## config.mk

```make
export PLATFORM = ihp-sg13g2
export DESIGN_NAME = debug_run_controller
export DESIGN_NICKNAME = d
export VERILOG_FILES = /design/src/rtl/debug_run_controller.sv
export SDC_FILE = /design/constraint.sdc
export NUM_CORES = 1
export LEC_CHECK = 0
export BUFFER_PORTS_ARGS = -buffer_cell sg13g2_buf_2
export CAP_MARGIN = 10
export CORE_UTILIZATION = 53
export DETAILED_ROUTE_END_ITERATION = 10
export GPL_TIMING_DRIVEN = 0
export PLACE_DENSITY = 0.78
export SKIP_CTS_REPAIR_TIMING = 1
export SLEW_MARGIN = 20
export SYNTH_ARGS = -nofsm -noshare
export SYNTH_HDL_FRONTEND = slang
export SYNTH_SLANG_ARGS = --single-unit
```

## constraint.sdc

```tcl
create_clock -name CLK -period 4.3 [get_ports CLK]
set_clock_uncertainty 0.2 [all_clocks]
set_input_delay 0.645 -clock CLK [delete_from_list [all_inputs] [get_ports CLK]]
set_output_delay 0.645 -clock CLK [all_outputs]
set_load 0.005 [all_outputs]
```

## src/rtl/debug_run_controller.sv

```systemverilog
// debug_run_controller
//   Command sequencer for the MIPS debug path. Decodes single-byte UART commands and drives the
//   pipeline enable for continuous-run ('C') or single-step ('S') execution. It triggers a
//   register/memory dump after execution or on request ('R'), and clears the pipeline, counter and
//   sticky flags on 'X'. It also keeps the count of enabled pipeline cycles, which the dump sends.
//
//   Optional feature: define DBG_WATCHDOG_EN to bound each 'C' run to MAX_RUN cycles. When the
//   bound is hit, O_TIMEOUT is set and a dump is forced. Without the macro, O_TIMEOUT is tied to 0.
//
// Ports
//   CLK            in   1   system clock, rising edge
//   RESET_N        in   1   asynchronous active-low reset
//   I_RX_DONE      in   1   strobe: I_RX_DATA holds a received byte
//   I_RX_DATA      in   8   received command byte
//   I_HALT         in   1   level: program end reached
//   I_DUMP_DONE    in   1   strobe: dump unit finished
//   O_PIPE_EN      out  1   pipeline clock-enable
//   O_PIPE_RESET   out  1   one-cycle pipeline reset request
//   O_READ_REGS    out  1   one-cycle dump trigger
//   O_ITERACIONES  out  32  enabled cycles since reset / 'X'
//   O_HALTED       out  1   sticky halt flag
//   O_TIMEOUT      out  1   sticky watchdog flag
//   O_BUSY         out  1   controller not idle

module debug_run_controller #(
  parameter logic [7:0]  CMD_CONT  = 8'h43,
  parameter logic [7:0]  CMD_STEP  = 8'h53,
  parameter logic [7:0]  CMD_READ  = 8'h52,
  parameter logic [7:0]  CMD_CLEAR = 8'h58,
  parameter logic [31:0] MAX_RUN   = 32'd1_000_000
) (
  input  logic        CLK,
  input  logic        RESET_N,
  input  logic        I_RX_DONE,
  input  logic [7:0]  I_RX_DATA,
  input  logic        I_HALT,
  input  logic        I_DUMP_DONE,
  output logic        O_PIPE_EN,
  output logic        O_PIPE_RESET,
  output logic        O_READ_REGS,
  output logic [31:0] O_ITERACIONES,
  output logic        O_HALTED,
  output logic        O_TIMEOUT,
  output logic        O_BUSY
);

  typedef enum logic [5:0] {
    StIdle     = 6'b000001,
    StRun      = 6'b000010,
    StStep     = 6'b000100,
    StDumpReq  = 6'b001000,
    StDumpWait = 6'b010000,
    StClear    = 6'b100000
  } state_e;

  state_e      state_q;
  logic [31:0] iter_q;
  logic        halted_q;
  logic        wd_hit;

`ifdef DBG_WATCHDOG_EN
  logic [31:0] run_cnt_q;
  logic        timeout_q;

  // Halt wins over the watchdog when both land on the same cycle.
  assign wd_hit    = (state_q == StRun) && (run_cnt_q == MAX_RUN) && !I_HALT;
  assign O_TIMEOUT = timeout_q;
`else
  assign wd_hit    = 1'b0;
  assign O_TIMEOUT = 1'b0;
`endif

  always_ff @(posedge CLK or negedge RESET_N) begin
    if (!RESET_N) begin
      state_q   <= StIdle;
      iter_q    <= 32'd0;
      halted_q  <= 1'b0;
`ifdef DBG_WATCHDOG_EN
      run_cnt_q <= 32'd0;
      timeout_q <= 1'b0;
`endif
    end else begin
      // Wraps silently at 32 bits.
      if (O_PIPE_EN) iter_q <= iter_q + 32'd1;

      unique case (state_q)
        StIdle: begin
          if (I_RX_DONE) begin
            if (I_RX_DATA == CMD_CONT) begin
              state_q <= halted_q ? StDumpReq : StRun;
`ifdef DBG_WATCHDOG_EN
              run_cnt_q <= 32'd0;
`endif
            end else if (I_RX_DATA == CMD_STEP) begin
              state_q <= halted_q ? StDumpReq : StStep;
            end else if (I_RX_DATA == CMD_READ) begin
              state_q <= StDumpReq;
            end else if (I_RX_DATA == CMD_CLEAR) begin
              state_q <= StClear;
            end
          end
        end
        StRun: begin
          if (I_HALT) begin
            halted_q <= 1'b1;
            state_q  <= StDumpReq;
          end else if (wd_hit) begin
`ifdef DBG_WATCHDOG_EN
            timeout_q <= 1'b1;
`endif
            state_q <= StDumpReq;
          end else begin
`ifdef DBG_WATCHDOG_EN
            run_cnt_q <= run_cnt_q + 32'd1;
`endif
          end
        end
        StStep: begin
          if (I_HALT) halted_q <= 1'b1;
          state_q <= StDumpReq;
        end
        StDumpReq: begin
          state_q <= StDumpWait;
        end
        StDumpWait: begin
          // Any byte arriving alongside I_DUMP_DONE is dropped: it is only looked at in IDLE.
          if (I_DUMP_DONE) state_q <= StIdle;
        end
        StClear: begin
          iter_q   <= 32'd0;
          halted_q <= 1'b0;
`ifdef DBG_WATCHDOG_EN
          timeout_q <= 1'b0;
`endif
          state_q  <= StIdle;
        end
        default: begin
          state_q <= StIdle;
        end
      endcase
    end
  end

  // Pipeline enable stays combinational, so the halt cycle itself never advances the pipeline.
  assign O_PIPE_EN     = ((state_q == StRun) || (state_q == StStep)) && !I_HALT && !wd_hit;
  assign O_READ_REGS   = (state_q == StDumpReq);
  assign O_PIPE_RESET  = (state_q == StClear);
  assign O_BUSY        = (state_q != StIdle);
  assign O_ITERACIONES = iter_q;
  assign O_HALTED      = halted_q;

endmodule

```

# --- Yosys cells after proc, flatten, opt, wreduce, memory -nomap -nowiden ---
# Index checks and enable logic that the tools add are counted.
# Widths: inputs -> output; s select.
totals:
  register_bits: 39
  input_bits: 13
op_classes:
  n_addsub: 1
  eq_ne: 16
  muxes: 14
  reduce_logical: 8
op_table:
  columns: ["op", "n"]
  rows:
  - ["$mux 32", 2]
  - ["$mux 6", 7]
  - ["$add 32x1->32 const B", 1]
  - ["$eq 8x7->1 const B", 4]
  - ["$pmux 6 s5", 1]
  - ["$mux 4", 2]
  - ["$eq 6x1->1 const B", 1]
  - ["$eq 6x2->1 const B", 1]
  - ["$eq 6x3->1 const B", 1]
  - ["$eq 6x4->1 const B", 1]
  - ["$eq 6x5->1 const B", 1]
  - ["$eq 6x6->1 const B", 1]
  - ["$ne 2x2->1 const B", 3]
  - ["$ne 6x1->1 const B", 1]
  - ["$ne 5x5->1 const B", 1]
  - ["$reduce_and 4->1", 1]
  - ["$reduce_bool 2->1", 2]
  - ["$ne 2x1->1 const B", 1]
  - ["$pmux 1 s2", 1]
  - ["$reduce_and 2->1", 1]
  - ["$reduce_or 2->1", 1]
  - ["$logic_and 1x1->1", 1]
  - ["$logic_not 1->1", 1]
  - ["$logic_or 1x1->1", 1]
  - ["$mux 1", 1]

# --- Longest topological paths before layout ---
# Gate-level depths: netlist (run 1).
depth:
  ltp_word: 7
  mapped_depth: 7
  mapped_depth_nobuf: 5

# --- Least setup slack after synthesis (run 1) ---
# OpenSTA, ideal clock, no wires.
synth_timing:
  path_type: "input-to-output"
  from: "input port I_HALT"
  to: "output port O_PIPE_EN"
  arrival_time_ns: 0.969
  required_ns: 3.455
  path_slack_ns: 2.486
  cell_stages: 2
  path_cell_list: "or4_1 -> nor3_2"
synth_via:
  elab_chain_cells: 2
synth_rtl:
  columns: ["element", "line_no", "text"]
  rows:
  - ["start: declaration", "36", "input logic I_HALT,"]
  - ["$logic_not 1->1", "145", "assign O_PIPE_EN = ((state_q == StRun) || (state_q == StStep)) && !I_HALT && !wd_hit;"]
  - ["$logic_and 1x1->1", "145", null]
  - ["end: declaration", "38", "output logic O_PIPE_EN,"]
# Every way passes these cells.

# --- Worst setup path after layout (run 1) ---
layout_timing:
  from: "register state_q[2]"
  to: "output port O_PIPE_RESET"
layout_via:
  elab_chain_cells: 1
layout_rtl:
  columns: ["element", "line_no", "text"]
  rows:
  - ["start: declaration", "56", "state_e state_q;"]
  - ["start signal: assignment", "75", "state_q <= StIdle;"]
  - ["start signal: assignment", "90", "state_q <= halted_q ? StDumpReq : StRun;"]
  - ["start signal: assignment", "95", "state_q <= halted_q ? StDumpReq : StStep;"]
  - ["$eq 6x6->1", "147", "assign O_PIPE_RESET = (state_q == StClear);"]
  - ["end: declaration", "39", "output logic O_PIPE_RESET,"]
# Every way passes these cells.

==> results.md, run 1 <==
- The number of hold violations in the final report is 0.
- In this run the horizontal extent of the chip is 123 microns.
- The library cell with the largest summed area after synthesis is dfrbpq_1.
- In the routed design, unresolved DRC markers number 0.
- The accumulated negative setup slack is 0 ps.
- For this floorplan the total number of well-tap instances is 0.
- The worst path needs 2200 ps of the cycle, external delays included.
- Counting instances, the worst hold path has a depth of 2.
- The startpoint identified for the worst register-to-register timing path is state_q[3].
- The netlist uses 32 different library cells.
- The min-delay analysis places its worst path in the category flip-flop to flip-flop.
- The most common cell in the netlist is nor2_1.
- Global routing finished with a remaining overflow of 0.
- The congestion estimate from routability-driven global placement came to 0.508.
- The total wirelength of the detailed-routed design is 7.65 mm.
- The placeable core area is approximately 7300 sq um.
- The worst setup slack for register-to-register paths is 2510 ps.
- No sink is reached through more buffers than the 2 on the longest clock path.
- Based on the critical path, the design can be clocked at up to 454 MHz.
- The average vias per placed instance is between 6 and 7.
- Setup violations remaining at the end of the flow were counted as 0.
- The H-tree was split into 3 levels.
- The clock latency reported for the late side of the worst-skew pair is 220 ps.
- The full die area is 15100 sq um.
- In the post-route analysis, the smallest setup slack over all paths is 2100 ps.
- The endpoint required time on the critical path is 3450 ps.
- The number of filler instances in the final layout is 384.
- The part of the power in combinational logic is 5.2%.
- Sorting the synthesized cells by how often they occur yields nor2_1 (41), dfrbpq_1 (39), xnor2_1 (25).
- The area added between synthesis and finish is 16.7%.
- Summed over all nets, the half-perimeter wirelength after detailed placement is 5.93 mm.
- The commonest register cell after synthesis is dfrbpq_1.
- The count of maximum capacitance violations is 0.
- After clock tree synthesis, the clock-pin slew on the worst setup and hold paths is 40 ps.
- The number of global-route vias before repair was 1946.
- Dividing the final minimum period by the clock period gives 51.2%.
- The clock tree root driver cell is buf_4.
- The number of clock buffers inserted by TritonCTS is 9.
- The part of the Yosys area used for sequential elements is 46.6%.
- The top fanout value on the critical path is 8.
- The worst register-to-register path ends at O_ITERACIONES[24].
- The total I/O pin count is 51.
- The number of port buffers is 49.
- The initial antenna violation count was 0.
- The share of the synthesized area in the top cell type is 46.6%.
- The worst path arrival time is 1360 ps.
- A synthesized cell averages about 17 sq um.
- Entering global routing, the biggest net connects 9 pins.
- The launch point of the worst path is state_q[2].
- The flow ran to the end, and the final reports show no timing, DRC or antenna violations.
- TritonCTS built the clock tree.
- Across the VDD grid, the largest voltage drop is 1580 uV.
- The mean routed wirelength per cell is about 24 microns.
- The clock sink count is 39.
- Summing every instance area after synthesis gives 4100 sq um.
- The switching portion of total power is around 15%.
- The critical path endpoint category is a primary output.
- The fraction of final layout cells with drive strength greater than 1 is 25.5%.
- Summed over all nets, the switching power comes to 0.107 mW.
- The starting utilization of the core area is 56.4%.
- The first detailed-routing pass took 4 iterations.
- The antenna diode instance count is 0.
- The number of antenna-violating nets in the routed design is 0.
- The kind of launch point of the worst setup path is a flip-flop.
- The type of the worst setup path is flip-flop to primary output.
- The pre-CTS setup slack is between 2000 and 2500 ps.
- Setup repair after global routing left no endpoint under its margin.
- The total nets after synthesis is 258.
- The max-fanout violation count was 0.
- After synthesis, the cell types taking the most area are dfrbpq_1 (47%), xnor2_1 (8.9%), nor2_1 (7.3%), nor4_2 (5.3%), nor3_1 (2.4%).
- Registers are responsible for ~72% of the overall power.
- In this run the most critical hold path is launched from O_ITERACIONES[11].
- The global-route total usage across every layer is 7.11%.
- The number of max-slew violations in the final report came to 0.
- The clock network accounts for 22.4% of the total power.
- In the final design database the tool counted 332 nets.
- Internal power comes to 0.591 mW.
- The count of cells along the worst register-to-register path is 8.
- The gate count after technology mapping is ~250.
- The static leakage is 177 nW.
- For this design the ratio of total power to cell area is 146 nW/um^2.
- The number of synthesized register bits is 39.
- The die is 123 microns tall.
- The starting DRC count in detailed routing is 76.
- For this run, the number of Yosys warnings is 1.
- The max-slew headroom at the worst pin is 89.0%.
- The first-pass GRT wire length is 12.3 mm.
- The capture endpoint of the worst hold path is O_ITERACIONES[11].
- The floorplan has 22 rows.
- The transition time at the pin with the least slew margin is 275 ps.
- The via count is around 1900.
[state kept, by name (all words and copies together) (netlist names)]
register       cells
state_q            6
O_HALTED           1
O_ITERACIONES     32
[routing by layer]
layer	wire [microns]	up-vias	GRT usage [%]
Metal1	-	1015	-
Metal2	3990	872	17.8
Metal3	3560	25	11.4
Metal4	104	0	0
Metal5	0	-	0
[through the flow]
stage	instances	cell area (sq um)	hold WS (ps)	utilization (%)	power (mW)
floorplan	245	4100	93.4	-	0.523
global placement	294	4540	103	62.5	0.544
detailed placement	308	4640	107	63.9	0.547
CTS	318	4780	121	65.8	0.703
global route	318	4780	158	65.8	0.720
finish	318	4780	129	65.8	0.697
[cell families (layout without fill, tap and decap cells)]
family                 Yosys count  count (layout)  synth area share (%)
buffers and inverters           25              98                  5.85
AO/OA/AOI/OAI                   17              17                  3.98
multiplexers                     3               3                  1.33
XOR/XNOR                        26              26                  9.21
AND/OR/NAND/NOR                134             134                  32.8
flip-flops                      39              39                  46.6
other                            1               1                 0.177
[power by group through the flow]
stage	Combinational, mW	Clock [mW]	Sequential [mW]
2_1_floorplan	0.0142	0	0.508
3_3_place_gp	0.0348	0	0.509
3_5_place_dp	0.0371	0	0.510
4_1_cts	0.0373	0.161	0.505
5_1_grt	0.0412	0.174	0.506
6_report	0.0365	0.156	0.505
[worst max path at each step]
| stage | to | slack, ps | depth (start not counted) |
|---|---|---|---|
| after CTS | O_PIPE_RESET | 2100 | 6 |
| final | O_PIPE_RESET | 2100 | 6 |
| after floorplan | O_PIPE_EN | 2490 | 2 |
| after global placement | O_PIPE_EN | 2220 | 4 |
| after global routing | O_PIPE_RESET | 1990 | 6 |
| after detailed placement | O_ITERACIONES[22] | 2080 | 9 |
[cell usage in the layout (no fill, tap or decap), drive strengths merged]
cell type	synthesis	final
buf	13	85
nor2	41	41
dfrbpq	39	39
xnor2	25	25
nor4	17	17
inv	12	13
nor3	13	13
nand2	12	12
nor2b	9	9
nand3	8	8
a21oi	8	8
nand4	7	7
or2	7	7
nand2b	6	6
o21ai	6	6
or4	4	4
and3	4	4
or3	3	3
mux2	3	3
a21o	2	2
a22oi	1	1
nand3b	1	1
and2	1	1
and4	1	1
xor2	1	1
tielo	1	1
[layout make-up]
cell class                 instances  area (sq um)  share of cell area (%)
clock inverter                     1          5.44                   0.114
tie                                1          7.26                   0.152
buffer                            13           174                    3.64
sequential                        39          1910                    40.0
multi-input combinational        180          1940                    40.6
clock buffer                       9           131                    2.73
inverter                          12          65.3                    1.37
timing repair buffer              63           546                    11.4
[critical path: stages, from the launching register on]
cell and delay, ps:
dfrbpq_1 210, nand2b_1 180, nor4_2 210, buf_4 160
buf_1 150, buf_4 140, buf_2 80
No activity file was read; power rests on OpenSTA's default activity.
==> inputs of run 2 (changes only) <==
Settings changed: CORE_UTILIZATION 53 to 50.
Clock period 4.3 ns to 1.9 ns, I/O delays scaled along.
==> run 2 against run 1 <==
Setup slack worse by 2000 ps. Count of clock-buffer cells in the layout unchanged. Sequential power rose by 130%. Final area grew 0.42%. Non-clock buffer count increased by 2.
==> results.md, run 2 (same netlist as run 1, synthesis figures left out) <==
- The capturing point of the worst reg2reg path is O_ITERACIONES[22] (was O_ITERACIONES[24]).
- The die span in x came to 126 microns (was 123 microns).
- The pre-CTS setup slack was 82.1 ps (was 2080 ps).
- The total wirelength of the detailed-routed design is 7.76 mm (was 7.65 mm).
- The number of levels the H-tree was split into came to 3 (unchanged).
- The clock latency reported for the late side of the worst-skew pair is 230 ps (was 220 ps).
- The area added between synthesis and finish was 17.1% (was 16.7%).
- The clock slew seen by the registers of the worst setup and hold paths came to 40 ps (about the same).
- The endpoint required time on the critical path is 1810 ps (was 3450 ps).
- The antenna diode instance count is 0 (unchanged).
- The routing usage on Metal4 was 0% (unchanged).
- The fraction of final layout cells with drive strength greater than 1 was 25.6% (was 25.5%).
- The clock sink count is 39 (unchanged).
- The leading cell type in the layout, fill and taps excluded is buf_2 (unchanged).
- The TritonCTS clock tree is done (unchanged).
- The sequential cell area is 1910 sq um (unchanged).
- The number of max-slew violations in the final report came to 0 (unchanged).
- The number of flip-flops under the largest register name is 32 (unchanged).
- The post-detailed-route DRC marker count was 0 (unchanged).
- The global routing Metal3 resource utilization is 11.5% (was 11.4%).
- The average vias per placed instance came to 5.88 (was 6.01).
- The mean routed wirelength per cell is 24.3 microns (was 24.0 microns).
- The full die area was 15800 sq um (was 15100 sq um).
- The worst hold path depth is 3 (was 2).
- The maximum clock path buffer count is 2 (unchanged).
- The clock tree root driver cell is buf_4 (unchanged).
- The inserted tap cell count came to 0 (unchanged).
- The global route total overflow is 0 (unchanged).
- The total non-filler cell area in the finished layout is 4800 sq um (was 4780 sq um).
- The startpoint of the most critical hold path is I_RX_DATA[0] (was O_ITERACIONES[11]).
- Subtracting the final worst setup slack from the clock period gives 1750 ps.
- The cell area after placement came to 4650 sq um (was 4640 sq um).
- The number of port buffers was 49 (unchanged).
- The first-pass iteration count of the detailed router is 4 (unchanged).
- The row count is 23 (was 22).
- The via count was 1881 (was 1912).
- The critical path endpoint category is a flip-flop (was primary output).
- Result of the run: completed (unchanged).
- The peak clock frequency supported by timing is 571 MHz.
- The kind of launch point of the worst setup path is a flip-flop (unchanged).
- The first-pass GRT wire length came to 12.6 mm (was 12.3 mm).
- The count of cells along the worst register-to-register path was 8 (unchanged).
- The class of the tightest hold or removal check is input pin to flip-flop (was flip-flop to flip-flop).
- The worst setup slack for register-to-register paths is 150 ps (was 2510 ps).
- The post-detailed-placement half-perimeter wirelength is 6.13 mm (was 5.93 mm).
- The pin count of the biggest net entering global routing is 9 (unchanged).
- The number of filler instances in the final layout came to 422 (was 384).
- The placeable core area is 7850 sq um (was 7260 sq um).
- The total I/O pin count was 51 (unchanged).
- The starting DRC count in detailed routing is 81 (was 76).
- The final net count is 334 (was 332).
- The number of failing setup endpoints in the final timing report is 0 (unchanged).
- The power density normalized to cell area is 329 nW/um^2 (was 146 nW/um^2).
- The global routing usage on Metal2 is 18.2% (was 17.8%).
- The type of the worst setup path is flip-flop to flip-flop (was flip-flop to primary output).
- The number of antenna-violating nets in the routed design came to 0 (unchanged).
- The capture endpoint of the worst hold path is state_q[2] (was O_ITERACIONES[11]).
- The starting utilization of the core area was 52.2% (was 56.4%).
- The total power came to 1.58 mW (was 0.697 mW).
- The number of clock buffers inserted by TritonCTS is 9 (unchanged).
- The static leakage is 213 nW (was 177 nW).
- The worst path uses about 92% of the clock period.
- The initial antenna violation count came to 0 (unchanged).
- The post-layout worst setup margin is 147 ps (was 2100 ps).
- The busiest metal layer after global routing is Metal2 (unchanged).
- The max-slew headroom at the worst pin is 89.1% (was 89.0%).
- Top library cells by usage in the layout, fill and taps aside: buf_2 (51), nor2_1 (41), dfrbpq_1 (39) (unchanged).
- The top fanout value on the critical path is 8 (unchanged).
- The maximum vdd ir drop is 2180 uV (was 1580 uV).
- The accumulated negative setup slack is 0 ps (unchanged).
- The max-fanout violation count is 0 (unchanged).
- The worst flop-to-flop path startpoint is state_q[3] (unchanged).
- The transition time at the pin with the least slew margin is 272 ps (was 275 ps).
- The global-route total usage across every layer is 7.21% (was 7.11%).
- The number of global-route vias before repair came to 1968 (was 1946).
- The worst path arrival time is 1660 ps (was 1360 ps).
- The area taken by multi-input logic gates was 1950 sq um (was 1940 sq um).
- The count of maximum capacitance violations came to 0 (unchanged).
- RSZ-0062 raised after global routing: false (unchanged).
- The number of hold violations in the final report is 0 (unchanged).
- The y dimension of the die is 126 microns (was 123 microns).
- The final weighted congestion in routability-driven placement is 0.516 (was 0.508).
==> run 2: cell count changes in the layout (fill, tap and decap cells not counted), sizes merged <==
| cell | delta |
|---|---|
| buf | +2 |
==> run 2: worst max-delay path by stage <==
stage	start	to	slack, ps	cells after the start
2_1_floorplan	I_HALT	O_ITERACIONES[15]	480	7
3_3_place_gp	I_HALT	O_ITERACIONES[31]	320	7
3_5_place_dp	I_HALT	O_ITERACIONES[27]	80	9
4_1_cts	state_q[2]	O_PIPE_RESET	40	6
5_1_grt	state_q[2]	O_PIPE_RESET	30	6
6_report	state_q[3]	O_ITERACIONES[22]	150	8
==> run 2: layout make-up <==
type	instances	area share (%)
timing repair buffer	65	11.7
clock inverter	1	0.113
tie	1	0.151
sequential	39	39.8
multi-input combinational	180	40.5
buffer	13	3.63
inverter	12	1.36
clock buffer	9	2.72
==> run 2: routing by layer <==
| layer | up-vias | wire, microns |
|---|---|---|
| Metal5 | - | 0 |
| Metal4 | 0 | 154 |
| Metal3 | 28 | 3570 |
| Metal2 | 840 | 4030 |
| Metal1 | 1013 | - |
==> run 2: report_power, final <==
| group | total [mW] | switching [mW] | internal [mW] |
|---|---|---|---|
| clock | 0.354 | 0.179 | 0.175 |
| sequential | 1.14 | 0.0223 | 1.12 |
| combinational | 0.0834 | 0.0411 | 0.0422 |
==> run 2: per-stage QoR <==
| stage | hold WS [ps] | util (%) | instances |
|---|---|---|---|
| 6_report | 42.9 | 61.2 | 320 |
| 5_1_grt | 25.4 | 61.2 | 320 |
| 2_1_floorplan | 93.4 | - | 245 |
| 3_5_place_dp | 107 | 59.3 | 309 |
| 3_3_place_gp | 104 | 57.9 | 294 |
| 4_1_cts | 31.9 | 61.0 | 319 |
==> run 2: critical path, cell delays in order, from the launching register on <==
cell	delay (ps)
dfrbpq_1	240
or4_1	250
or4_1	210
buf_4	100
buf_8	80
buf_1	200
nor4_2	180
xnor2_1	120
nor2_1	50
==> inputs of run 3 (changes only) <==
Settings changed: ABC_AREA set to 1, CORE_UTILIZATION 50 to 49, PLACE_DENSITY 0.78 to 0.77.
==> run 3 against run 2 <==
Final area down 5.6%. Global-route usage about the same. Core utilization up 1.9 points. Critical endpoint is now O_ITERACIONES[26].
==> results.md, run 3 <==
- Dominant cells by area after synthesis: dfrbpq_1 (52%), nor3_1 (6.9%), inv_1 (6.0%), nand2_1 (4.9%), nor2_1 (4.1%) (was dfrbpq_1 (47%), xnor2_1 (8.9%), nor2_1 (7.3%), nor4_2 (5.3%), nor3_1 (2.4%)).
- The max-fanout violation count is 0 (unchanged).
- The static leakage came to 185 nW (was 213 nW).
- The clock latency reported for the late side of the worst-skew pair is 220 ps (was 230 ps).
- The number of max-slew violations in the final report is 0 (unchanged).
- The cell area after placement is 4230 sq um (was 4650 sq um).
- The number of flip-flops under the largest register name was 32 (unchanged).
- Top library cells by usage in the layout, fill and taps aside: buf_2 (49), inv_1 (42), dfrbpq_1 (35) (was buf_2 (51), nor2_1 (41), dfrbpq_1 (39)).
- The total I/O pin count is 51 (unchanged).
- The peak clock frequency supported by timing is 553 MHz (was 571 MHz).
- The number of levels the H-tree was split into was 3 (unchanged).
- The max-slew headroom at the worst pin came to 86.9% (was 89.1%).
- The relative contribution of the clock network to total power is 19.5% (was 22.4%).
- The power density normalized to cell area is 402 nW/um^2 (was 329 nW/um^2).
- The commonest register cell after synthesis is dfrbpq_1 (unchanged).
- The class of the tightest hold or removal check is input pin to flip-flop (unchanged).
- The transition time at the pin with the least slew margin was 328 ps (was 272 ps).
- The number of port buffers was 49 (unchanged).
- The count of yosys warnings during synthesis was 1 (unchanged).
- The starting utilization of the core area came to 51.4% (was 52.2%).
- The routing usage on Metal4 is 0% (unchanged).
- The number of clock buffers inserted by TritonCTS was 9 (unchanged).
- The total nets after synthesis is 263 (was 258).
- The first-pass iteration count of the detailed router is 4 (unchanged).
- The pin count of the biggest net entering global routing is 9 (unchanged).
- Commonest cells post-synth: inv_1 (41), dfrbpq_1 (39), nor3_1 (28) (was nor2_1 (41), dfrbpq_1 (39), xnor2_1 (25)).
- The part of the Yosys area used for sequential elements came to 51.7% (was 46.6%).
- The initial antenna violation count was 0 (unchanged).
- The type of the worst setup path was flip-flop to flip-flop (unchanged).
- The number of failing setup endpoints in the final timing report is 0 (unchanged).
- The row count came to 22 (was 23).
- The busiest metal layer after global routing was Metal2 (unchanged).
- The clock period minus final worst setup slack is 1810 ps (was 1750 ps).
- The y dimension of the die is 122 microns (was 126 microns).
- The final weighted congestion in routability-driven placement is 0.537 (was 0.516).
- The accumulated negative setup slack was 0 ps (unchanged).
- The total wirelength of the detailed-routed design is 7.56 mm (was 7.76 mm).
- The TritonCTS clock tree is done (unchanged).
- The fraction of final layout cells with drive strength greater than 1 came to 26.4% (was 25.6%).
- The number of global-route vias before repair is 1945 (was 1968).
- The clock sink count was 39 (unchanged).
- The post-detailed-route DRC marker count is 0 (unchanged).
- The leading cell type in the layout, fill and taps excluded is buf_2 (unchanged).
- The clock tree root driver cell is buf_4 (unchanged).
- The switching power is 0.385 mW (was 0.242 mW).
- The starting DRC count in detailed routing is 136 (was 81).
- The number of synthesized register bits is 39 (unchanged).
- The kind of launch point of the worst setup path is a flip-flop (unchanged).
- Result of the run: completed (unchanged).
- The global routing usage on Metal2 is 17.1% (was 18.2%).
- The part of the total power dissipated in sequential elements came to 64.8% (was 72.3%).
- The cell area after technology mapping was 3690 sq um (was 4100 sq um).
- RSZ-0062 raised after global routing: true (was false).
- The post-detailed-placement half-perimeter wirelength is 5.72 mm (was 6.13 mm).
- The die span in x came to 122 microns (was 126 microns).
- The top fanout value on the critical path came to 8 (unchanged).
- The mean routed wirelength per cell is 22.7 microns (was 24.3 microns).
- The number of filler instances in the final layout was 387 (was 422).
- The endpoint required time on the critical path is 1800 ps (was 1810 ps).
- The number of hold violations in the final report is 0 (unchanged).
- The maximum clock path buffer count is 2 (unchanged).
- The share of the synthesized area in the top cell type is 51.7% (was 46.6%).
- The placeable core area is 7190 sq um (was 7850 sq um).
- The area added between synthesis and finish is 22.6% (was 17.1%).
- The inserted tap cell count came to 0 (unchanged).
- The final cycle utilization of the critical path is 95.2% (was 92.2%).
- The maximum vdd ir drop is 5970 uV (was 2180 uV).
- The total power is 1.82 mW (was 1.58 mW).
- The worst path arrival time was 1710 ps (was 1660 ps).
- The gate count after technology mapping is 250 (was 245).
- The critical path endpoint category was a flip-flop (unchanged).
- The global-route total usage across every layer was 7.22% (was 7.21%).
- The global route total overflow is 0 (unchanged).
- The via count is 1945 (was 1881).
- The global routing Metal3 resource utilization is 12.3% (was 11.5%).
- The distinct cell type count of the synthesized netlist is 24 (was 32).
- The switching portion of total power is 21.1% (was 15.3%).
- The antenna diode instance count is 0 (unchanged).
- The full die area was 14800 sq um (was 15800 sq um).
- The average vias per placed instance is 5.84 (was 5.88).
- The library cell with the largest summed area after synthesis is dfrbpq_1 (unchanged).
- The first-pass GRT wire length is 11.8 mm (was 12.6 mm).
- The total non-filler cell area in the finished layout is 4530 sq um (was 4800 sq um).
- The number of antenna-violating nets in the routed design is 0 (unchanged).
- The most common cell in the netlist was inv_1 (was nor2_1).
- The final standard cell utilization of the core is 63.1% (was 61.2%).
- The internal power was 1.44 mW (was 1.34 mW).
- The part of the power in combinational logic was 15.7% (was 5.3%).
- The mean instance size in the synthesized netlist is 14.8 sq um (was 16.7 sq um).
- The final net count was 347 (was 334).
- The clock slew seen by the registers of the worst setup and hold paths came to 40 ps (about the same).
- The count of maximum capacitance violations is 0 (unchanged).
-- run 3: routing by layer --
layer   wire [microns]  vias up  part of all wire (%)
Metal4             168        2                   2.2
Metal1               -     1031                     -
Metal5              21        -                  0.28
Metal3            3550       31                    47
Metal2            3820      881                    51
-- run 3: path summary, 6_finish.rpt --
check,startpoint,endpoint,slack [ps],depth (start not counted)
worst max-delay path,state_q[4],O_ITERACIONES[26],90,13
worst min-delay path,I_RX_DATA[4],state_q[2],30,3
worst max register to register,state_q[4],O_ITERACIONES[26],90,13
worst min register to register,O_ITERACIONES[3],O_ITERACIONES[3],110,2
max in group asynchronous,RESET_N,O_HALTED,700,4
min in group asynchronous,RESET_N,O_ITERACIONES[8],220,2
-- run 3: cell families (layout without fill, tap and decap cells) --
kind of cell	after synthesis	count (layout)	synth area share [%]
and+or+nand+nor	131	131	32.4
AOI/OAI and AO/OA	32	32	8.45
other	1	1	0.196
buffers and inverters	47	130	7.22
DFF	39	39	51.7
-- run 3: critical path, cell delays in order (launching register included) --
cell	delay, ps
dfrbpq_2	200
nor2_2	90
nand4_1	200
nand2_2	100
nand2_2	80
nand2_2	60
buf_8	90
nand3_1	110
nor2_2	110
and2_2	130
nand2_1	60
nor2b_2	70
nand3b_1	120
a21oi_2	80
-- run 3: per-stage QoR --
stage               setup WS, ps  cells  hold slack (ps)
floorplan                    384    250             79.4
global placement             134    299             90.1
detailed placement         -26.5    311             87.9
CTS                        -81.4    321             23.2
global route               -25.3    333             32.4
finish                      91.3    333             32.2
-- run 3: layout make-up --
| type | count | area (sq um) | area share (%) |
|---|---|---|---|
| Sequential cell | 39 | 1920 | 42.3 |
| Multi-Input combinational cell | 163 | 1570 | 34.6 |
| Timing Repair Buffer | 73 | 635 | 14.0 |
| Inverter | 42 | 230 | 5.09 |
| Clock buffer | 9 | 131 | 2.88 |
| Buffer | 5 | 36.3 | 0.801 |
| Tie cell | 1 | 7.26 | 0.160 |
| Clock inverter | 1 | 5.44 | 0.120 |
-- run 3: power groups by stage --
stage	Sequential [mW]	Combinational, mW	Clock (mW)
2_1_floorplan	1.18	0.155	0
3_3_place_gp	1.19	0.238	0
3_5_place_dp	1.19	0.261	0
4_1_cts	1.17	0.264	0.361
5_1_grt	1.18	0.317	0.394
6_report	1.18	0.286	0.355
